**src/rtl/uart_tx_fifo_if.sv**
```systemverilog
// Write-side handshake between a byte producer (master) and uart_tx_fifo (slave).
interface uart_tx_fifo_if #(
    parameter int DATA_WIDTH = 8
);
    logic [DATA_WIDTH-1:0] wr_data;
    logic                  wr_valid;
    logic                  wr_ready;

    modport master (output wr_data, output wr_valid, input wr_ready);
    modport slave  (input wr_data, input wr_valid, output wr_ready);
endinterface

```
**src/rtl/uart_tx_fifo.sv**
```systemverilog
// Circular byte FIFO feeding uart_tx through its start/ready handshake.
// Optional macro UART_TX_FIFO_NUL_DROP_EN: accept but discard 0x00 words.
module uart_tx_fifo #(
    parameter int DATA_WIDTH = 8,
    parameter int DEPTH_LOG2 = 4
) (
    input  logic                  clk,
    input  logic                  rst_n,
    uart_tx_fifo_if.slave         wr,
    output logic                  tx_start,
    output logic [DATA_WIDTH-1:0] tx_data,
    input  logic                  tx_ready,
    output logic [DEPTH_LOG2:0]   level,
    output logic                  empty,
    output logic                  full,
    output logic                  overflow
);
    localparam int                DEPTH    = 1 << DEPTH_LOG2;
    localparam logic [DEPTH_LOG2:0] FULL_LVL = DEPTH_LOG2'(0) + (DEPTH_LOG2+1)'(DEPTH);
    localparam logic [DEPTH_LOG2:0] LVL_ONE  = 1;

    typedef enum logic [1:0] {IDLE, WAIT_BUSY, WAIT_DONE} state_t;

    logic [DATA_WIDTH-1:0] mem [DEPTH];

    state_t                state_q, state_d;
    logic [DEPTH_LOG2-1:0] wr_ptr_q, wr_ptr_d;
    logic [DEPTH_LOG2-1:0] rd_ptr_q, rd_ptr_d;
    logic [DEPTH_LOG2:0]   level_q, level_d;
    logic                  tx_start_q, tx_start_d;
    logic [DATA_WIDTH-1:0] tx_data_q, tx_data_d;
    logic                  overflow_q, overflow_d;

    logic is_nul, accept, store, pop;

`ifdef UART_TX_FIFO_NUL_DROP_EN
    assign is_nul = (wr.wr_data == '0);
`else
    assign is_nul = 1'b0;
`endif

    assign empty       = (level_q == '0);
    assign full        = (level_q == FULL_LVL);
    assign wr.wr_ready = !full;
    assign accept      = wr.wr_valid && !full;
    assign store       = accept && !is_nul;

    always_comb begin
        state_d    = state_q;
        tx_start_d = 1'b0;
        tx_data_d  = tx_data_q;
        pop        = 1'b0;
        unique case (state_q)
            IDLE: begin
                if (!empty && tx_ready) begin
                    pop        = 1'b1;
                    tx_start_d = 1'b1;
                    tx_data_d  = mem[rd_ptr_q];
                    state_d    = WAIT_BUSY;
                end
            end
            // uart_tx lowers ready one cycle after start; wait for that before watching for idle
            WAIT_BUSY: if (!tx_ready) state_d = WAIT_DONE;
            WAIT_DONE: if (tx_ready)  state_d = IDLE;
            default:   state_d = IDLE;
        endcase
    end

    always_comb begin
        wr_ptr_d   = wr_ptr_q + DEPTH_LOG2'(store);
        rd_ptr_d   = rd_ptr_q + DEPTH_LOG2'(pop);
        overflow_d = wr.wr_valid && full && !is_nul;
        level_d    = level_q;
        unique case ({store, pop})
            2'b10:   level_d = level_q + LVL_ONE;
            2'b01:   level_d = level_q - LVL_ONE;
            default: level_d = level_q;
        endcase
    end

    always_ff @(posedge clk) begin
        if (store) mem[wr_ptr_q] <= wr.wr_data;
    end

    always_ff @(posedge clk or negedge rst_n) begin
        if (!rst_n) begin
            state_q    <= IDLE;
            wr_ptr_q   <= '0;
            rd_ptr_q   <= '0;
            level_q    <= '0;
            tx_start_q <= 1'b0;
            tx_data_q  <= '0;
            overflow_q <= 1'b0;
        end else begin
            state_q    <= state_d;
            wr_ptr_q   <= wr_ptr_d;
            rd_ptr_q   <= rd_ptr_d;
            level_q    <= level_d;
            tx_start_q <= tx_start_d;
            tx_data_q  <= tx_data_d;
            overflow_q <= overflow_d;
        end
    end

    assign level    = level_q;
    assign tx_start = tx_start_q;
    assign tx_data  = tx_data_q;
    assign overflow = overflow_q;
endmodule

```
**src/flat_wrapper.sv**
```systemverilog
// flat-port wrapper written by rule: the top's interface ports become plain ports
module uart_tx_fifo_flat 
#(
    parameter int DATA_WIDTH = 8,
    parameter int DEPTH_LOG2 = 4
)
  (clk, rst_n, tx_start, tx_data, tx_ready, level, empty, full, overflow, wr_wr_data, wr_wr_valid, wr_wr_ready);
  uart_tx_fifo_if #(.DATA_WIDTH(DATA_WIDTH)) wr_i ();
  input  logic clk;
  input  logic rst_n;
  output logic tx_start;
  output logic [DATA_WIDTH-1:0] tx_data;
  input  logic tx_ready;
  output logic [DEPTH_LOG2:0] level;
  output logic empty;
  output logic full;
  output logic overflow;
  input wire logic [$bits(wr_i.wr_data)-1:0] wr_wr_data;
  input wire logic [$bits(wr_i.wr_valid)-1:0] wr_wr_valid;
  output wire logic [$bits(wr_i.wr_ready)-1:0] wr_wr_ready;
  assign wr_i.wr_data = wr_wr_data;
  assign wr_i.wr_valid = wr_wr_valid;
  assign wr_wr_ready = wr_i.wr_ready;
  uart_tx_fifo #(.DATA_WIDTH(DATA_WIDTH), .DEPTH_LOG2(DEPTH_LOG2)) u_core (.clk(clk), .rst_n(rst_n), .wr(wr_i), .tx_start(tx_start), .tx_data(tx_data), .tx_ready(tx_ready), .level(level), .empty(empty), .full(full), .overflow(overflow));
endmodule
```
**config.mk**
```make
export PLATFORM = asap7
export DESIGN_NAME = uart_tx_fifo_flat
export DESIGN_NICKNAME = d
export VERILOG_FILES = /design/src/rtl/uart_tx_fifo_if.sv /design/src/rtl/uart_tx_fifo.sv /design/src/flat_wrapper.sv
export SDC_FILE = /design/constraint.sdc
export NUM_CORES = 1
export LEC_CHECK = 0
export ABC_AREA = 1
export BUFFER_PORTS_ARGS = -buffer_cell BUFx2_ASAP7_75t_R
export CORE_ASPECT_RATIO = 0.9
export CORE_MARGIN = 1.2
export CORE_UTILIZATION = 63
export CORNER = TC
export CTS_BUF_LIST = BUFx4_ASAP7_75t_R BUFx8_ASAP7_75t_R
export DETAILED_ROUTE_END_ITERATION = 12
export PLACE_DENSITY = 0.83
export REMOVE_ABC_BUFFERS = 1
export SYNTH_ARGS = -nofsm -noshare
export SYNTH_HDL_FRONTEND = slang
export SYNTH_SLANG_ARGS = --single-unit
```
**constraint.sdc**
```tcl
# times in ps, capacitances in fF
create_clock -name clk -period 360 [get_ports clk]
set_input_delay 72 -clock clk [delete_from_list [all_inputs] [get_ports clk]]
set_output_delay 72 -clock clk [all_outputs]
set_load 2 [all_outputs]
```
==> results of run 1 <==
metal layers:
metal | routed length [µm] | up-vias
M3 | 1010 | 398
M4 | 209 | 21
M6 | 0 | 0
M2 | 740 | 3858
M1 | - | 2663
M7 | 0 | -
M5 | 25 | 0
kinds of logic (layout without fill, tap and decap cells):
logic type,count (synthesis),after routing,synth area share
XOR/XNOR,14,14,0.0211
flip-flops,153,153,0.439
buffers and inverters,99,129,0.0700
adder cells (fa/ha/maj),1,1,0.00192
AO/OA/AOI/OAI,288,288,0.273
AND/OR/NAND/NOR,230,230,0.194
other,1,25,0.000411
worst max-delay path: cells and delay by family, from the launching register on:
kind	cells	cell delay (ps)
AND/OR/NAND/NOR	6	169
AO/OA/AOI/OAI	2	79
flip-flops	1	71
power by group through the flow:
stage / clock network, mW / registers (mW) / logic [mW]
final: 0.396 / 1.13 / 1.33
after global routing: 0.415 / 1.14 / 1.39
after CTS: 0.399 / 1.13 / 1.33
after detailed placement: 0 / 1.14 / 1.32
after global placement: 0 / 1.14 / 1.30
after floorplan: 0 / 1.18 / 1.07
registers in the layout, indices dropped and copies added (netlist names):
register / cells
u_core.mem: 128
u_core.state_q: 2
u_core.level: 5
u_core.rd_ptr_q: 4
u_core.tx_data: 8
u_core.overflow: 1
u_core.tx_start: 1
u_core.wr_ptr_q: 4
worst paths after layout:
| check | startpoint | end | cells after the start |
|---|---|---|---|
| max | u_core.level[1]$_DFFE_PN0P_ | u_core.mem[7][7]$_DFFE_PP_ | 8 |
| min | rst_n | u_core.overflow$_DFF_PN0_ | 1 |
| max reg2reg | u_core.level[1]$_DFFE_PN0P_ | u_core.mem[7][7]$_DFFE_PP_ | 8 |
| min reg2reg | u_core.tx_data[7]$_DFFE_PN0P_ | u_core.tx_data[7]$_DFFE_PN0P_ | 1 |
| max in group asynchronous | rst_n | u_core.tx_data[6]$_DFFE_PN0P_ | 1 |
| min in group clk | wr_wr_valid | u_core.overflow$_DFF_PN0_ | 2 |
stage by stage:
stage / total power [mW] / std cells
floorplan: 2.25 / 751
global placement: 2.44 / 898
detailed placement: 2.46 / 898
CTS: 2.85 / 930
global route: 2.94 / 930
finish: 2.86 / 930
area by class of cell:
class | instances | area (µm²) | area share
inverter | 40 | 1.79 | 0.0157
tie | 25 | 1.09 | 0.00956
sequential | 153 | 46.8 | 0.409
clock buffer | 25 | 4.01 | 0.0351
timing repair buffer | 57 | 5.32 | 0.0465
tap | 90 | 2.62 | 0.0230
multi-input combinational | 533 | 52.2 | 0.457
clock inverter | 7 | 0.496 | 0.00434
cell usage in the layout (no fill, tap or decap):
cell / synthesis / routed
AND3x1: 8 / 8
OA22x2: 6 / 6
TIEHIx1: 1 / 25
NOR2x1: 30 / 30
AO221x1: 7 / 7
INVx1: 39 / 38
NAND3x1: 2 / 2
INVx3: 1 / 3
INVx4: 0 / 2
AO21x1: 107 / 107
NAND2x2: 4 / 4
AND3x2: 2 / 2
BUFx4: 0 / 5
DFFASRHQNx1: 25 / 25
OR3x1: 19 / 19
AOI21x1: 39 / 39
OA21x2: 123 / 123
NAND2x1: 139 / 139
DFFHQNx1: 128 / 128
XOR2x2: 14 / 14
BUFx2: 37 / 29
FAx1: 1 / 1
INVx2: 0 / 4
OR2x2: 1 / 1
NOR2x2: 2 / 2
AND2x4: 1 / 1
BUFx8: 0 / 20
AND2x2: 22 / 22
BUFx6f: 16 / 13
OAI21x1: 6 / 6
BUFx3: 2 / 15
==> flow_metrics.tcl, run 1 <==
set metrics [dict create \
    ys.flop_type "DFFHQNx1" \
    clk_latency_ps 79 \
    rrSetupSlack_ps 21 \
    power.density_nw_per_um2 25000 \
    fin_area_um2 114 \
    crit_chain "AND2x2, NAND2x2, OAI21x1, NOR2x2, NAND2x2, NOR2x2, NAND2x2, OA21x2" \
    ctsHtreeMaxLevel 4 \
    grt_use_total 0.105 \
    ys_ff_latch 153 \
    peakVddDrop_mv 6.41 \
    diodes 0 \
    cap_viol_max_count 0 \
    m2_usage 0.240 \
    synth.distinct_cells 28 \
    initial_core_util 0.642 \
    cts_tree "built" \
    netlist_top_cells_count "NAND2x1, DFFHQNx1, OA21x2" \
    globalRoute.totalOverflow 0 \
    nets 840 \
    p_sw_frac 0.347 \
    path_class "reg2reg" \
    cts_hold_buf 0 \
    pwr-share-comb 0.466 \
    grt_pass1_wl_um 3180 \
    globalplace.congestion 0.553 \
    synth_top_area_frac 0.350 \
    via_per_inst 7.46 \
    fin_skew_ps 5.72 \
    wl_per_cell_um 2.13 \
    critPathLaunchType "register" \
    critPathSlowestCell "DFFASRHQNx1" \
    grt_pass1_vias 6339 \
    vias 6940 \
    cts_buffers 17 \
    p_int_mw 1.86 \
    drive_gt1_frac 0.317 \
    slowest_delay_ps 71 \
    clockBufferDepth 2 \
    drt-pass1-iter-count 4 \
    die_x_um 16.1 \
    async_flop_share 0.163 \
    hold_path_class "in2async" \
    gr-usage-m3 0.220 \
    period_needed_ps 339 \
    grt_setup_unrepaired "no" \
    dpl_worst_slack_ps 23.7 \
    ys_seq_area_frac 0.439 \
    fillerInstances 833 \
    holdWs_ps 8.52 \
    crit_required_ps 425 \
    die_h_um 14.7 \
    worst_slack_ps 21.1 \
    drc_errors 0 \
    avgSynthCellArea_um2 0.136 \
    p_seq_frac 0.396 \
    design.core.area_um2 166 \
    ys_warn_count 1 \
    drtIter0Drc 166 \
    die_area_um2 237 \
    m4_usage 0.0269 \
    p_clk_frac 0.138 \
    status "complete, no violations" \
    numPortBuffers 29 \
    clockRootBuffer "BUFx4" \
    maxSlewViolCount 0 \
    top_usage_layer "M2" \
    finalSetupViolCount 0 \
    area_growth_pct 7.36 \
    grt_max_degree 65 \
    drtAntennaViolNets 0 \
    hold_viol_final 0 \
    cts.repair.resized 0 \
    drt_wl_total_um 1980 \
    fp-row-count 45 \
    post-route-util 0.689 \
    postPlaceCellArea_um2 110 \
    finalSetupTns_ps 0 \
    syn_inst 786 \
    synth_top_area_cell "DFFHQNx1" \
    clk_pin_slew_worst_paths_ps 18 \
    crit_fanout 16 \
    pin_count 30 \
    leakage_nw 91.1 \
    fin_crit_sh 0.941 \
    ys_top_cells_by_area "DFFHQNx1, OA21x2, NAND2x1" \
    clock_sinks 153 \
    cts_setup_buffers 0 \
    worst_pin_slew_ps 121 \
    relSlewSlack 0.621 \
    clock.fmax_mhz 2950 \
    cp_common_cell "NAND2x2" \
    arrival_ps 404 \
    p_switching_uw 992 \
    endpoint_kind "register" \
    dp_hpwl_um 1320 \
    synth.most_common_cell "NAND2x1" \
    syn_area_um2 107 \
]
No activity file was read; power rests on OpenSTA's default activity.
==> run 2, diff against run 1 <==
--- a/config.mk
+++ b/config.mk
@@ -13,6 +13,7 @@
 export CORNER = TC
 export CTS_BUF_LIST = BUFx4_ASAP7_75t_R BUFx8_ASAP7_75t_R
 export DETAILED_ROUTE_END_ITERATION = 12
+export GPL_TIMING_DRIVEN = 0
 export PLACE_DENSITY = 0.83
 export REMOVE_ABC_BUFFERS = 1
 export SYNTH_ARGS = -nofsm -noshare
==> run 2 against run 1 <==
Net effect:
- the run now ends with setup timing unresolved
- worst setup slack worse by 35 ps
- wire length is 3.1% higher
- hold slack is essentially flat
- critical endpoint is now u_core.mem[2][7]$_DFFE_PP_
==> flow_metrics.tcl, run 2 (synthesized netlist as in run 1, its figures left out) <==
set metrics [dict create \
    endpoint_kind "register" \
    critPathLaunchType "register" \
    path_class "reg2reg" \
    holdWs_ps 8.48 \
    cap_viol_max_count 0 \
    violations "setup timing" \
    nets 846 \
    maxSlewViolCount 0 \
    layout_common_cells "NAND2x1, DFFHQNx1, OA21x2" \
    ctsHtreeMaxLevel 4 \
    r2r_start "u_core.level[0]$_DFFE_PN0P_" \
    globalplace.congestion 0.533 \
    post-route-util 0.695 \
    dp_hpwl_um 1260 \
    drt-pass1-iter-count 4 \
    globalRoute.totalOverflow 0 \
    r2r-end "u_core.mem[2][7]$_DFFE_PP_" \
    fp-row-count 45 \
    die_area_um2 237 \
    wl_m4_um 239 \
    grt_max_degree 33 \
    area_growth_pct 8.39 \
    clockRootBuffer "BUFx4" \
    diodes 0 \
    worst_slack_ps -13.4 \
    grt_use_total 0.107 \
    critPathLaunch "u_core.level[0]$_DFFE_PN0P_" \
    initial_core_util 0.642 \
    vias 7012 \
    relSlewSlack 0.446 \
    grt_setup_unrepaired "yes" \
    wl_per_cell_um 2.18 \
    route.m3.wl_um 1020 \
    crit_required_ps 424 \
    die_h_um 14.7 \
    grt_pass1_vias 6383 \
    hold_path_class "in2async" \
    pin_count 30 \
    instances_no_fill 936 \
    clock_sinks 153 \
    clk_latency_ps 79 \
    arrival_ps 438 \
    largest_reg_flops 128 \
    dpl_worst_slack_ps -199 \
    design.core.area_um2 166 \
    clockBufferDepth 2 \
    leakage_nw 93.1 \
    fin_crit_sh 1.04 \
    fin_area_um2 115 \
    power.density_nw_per_um2 24900 \
    period_needed_ps 373 \
    rrSetupSlack_ps -13 \
    clock.fmax_mhz 2680 \
    clk_pin_slew_worst_paths_ps 18 \
    drtAntennaViolNets 0 \
    p_total_mw 2.88 \
    reg2regPathDepth 8 \
    drive_gt1_frac 0.331 \
    numPortBuffers 29 \
    drt_wl_total_um 2050 \
    finalSetupViolCount 65 \
    via_per_inst 7.49 \
    cts_tree "built" \
    drc_errors 0 \
    peakVddDrop_mv 6.89 \
    drtIter0Drc 90 \
    max_flop_register "u_core.mem" \
    grt_pass1_wl_um 3240 \
    worst_pin_slew_ps 177 \
    finalSetupTns_ps -593 \
    cts_buffers 17 \
    hold_viol_final 0 \
    wl_m2_um 760 \
    fin_skew_ps 5.71 \
    die_x_um 16.1 \
    status "finished with violations" \
    place_inst 876 \
    crit_fanout 16 \
    postPlaceCellArea_um2 108 \
    final_common_cell "NAND2x1" \
]
-- run 2: where the power goes --
part | switching (mW) | leakage [nW] | internal [mW]
clock | 0.188 | 5.39 | 0.186
sequential | 0.211 | 33.4 | 0.938
combinational | 0.612 | 54.3 | 0.745
total | 1.01 | 93.1 | 1.87
-- run 2: layer usage --
layer	up-vias	part of all wire	GRT usage
M1	2675	-	-
M2	3867	0.37	0.251
M3	443	0.50	0.223
M4	27	0.12	0.0264
M5	0	0.013	0.0185
M6	0	0	0
M7	-	0	0
-- run 2: timing repair --
item	CTS	global route
pin swaps	3	5
setup endpoints to repair	141	111
setup buffers	14	14
hold endpoints to repair	0	0
gates resized for setup	9	0
hold buffers	0	0
-- run 2: how the worst max path moves through the flow --
stage	endpoint	slack [ps]	depth (start not counted)
2_1_floorplan	u_core.tx_data[7]$_DFFE_PN0P_	-332	8
3_3_place_gp	u_core.tx_data[6]$_DFFE_PN0P_	-518	7
3_5_place_dp	u_core.tx_data[6]$_DFFE_PN0P_	-199	7
4_1_cts	u_core.mem[8][4]$_DFFE_PP_	-15	8
5_1_grt	u_core.mem[0][6]$_DFFE_PP_	-22	8
6_report	u_core.mem[2][7]$_DFFE_PP_	-13	8
-- run 2: critical path, cell delays in order, from the launching register on --
cell and delay (ps):
DFFASRHQNx1 77, AND2x2 36, NAND2x2 15, OAI21x1 37, INVx1 28, AND3x2 43
NAND2x1 55, NAND2x1 31, OA21x2 27
-- run 2: layout make-up --
| cell class | instances | area, µm² |
|---|---|---|
| Clock inverter | 13 | 0.933 |
| Timing Repair Buffer | 63 | 6.60 |
| Fill cell | 787 | 50.5 |
| Multi-Input combinational cell | 533 | 52.3 |
| Clock buffer | 19 | 3.25 |
| Inverter | 40 | 1.84 |
| Sequential cell | 153 | 46.8 |
| Tap cell | 90 | 2.62 |
| Tie cell | 25 | 1.09 |
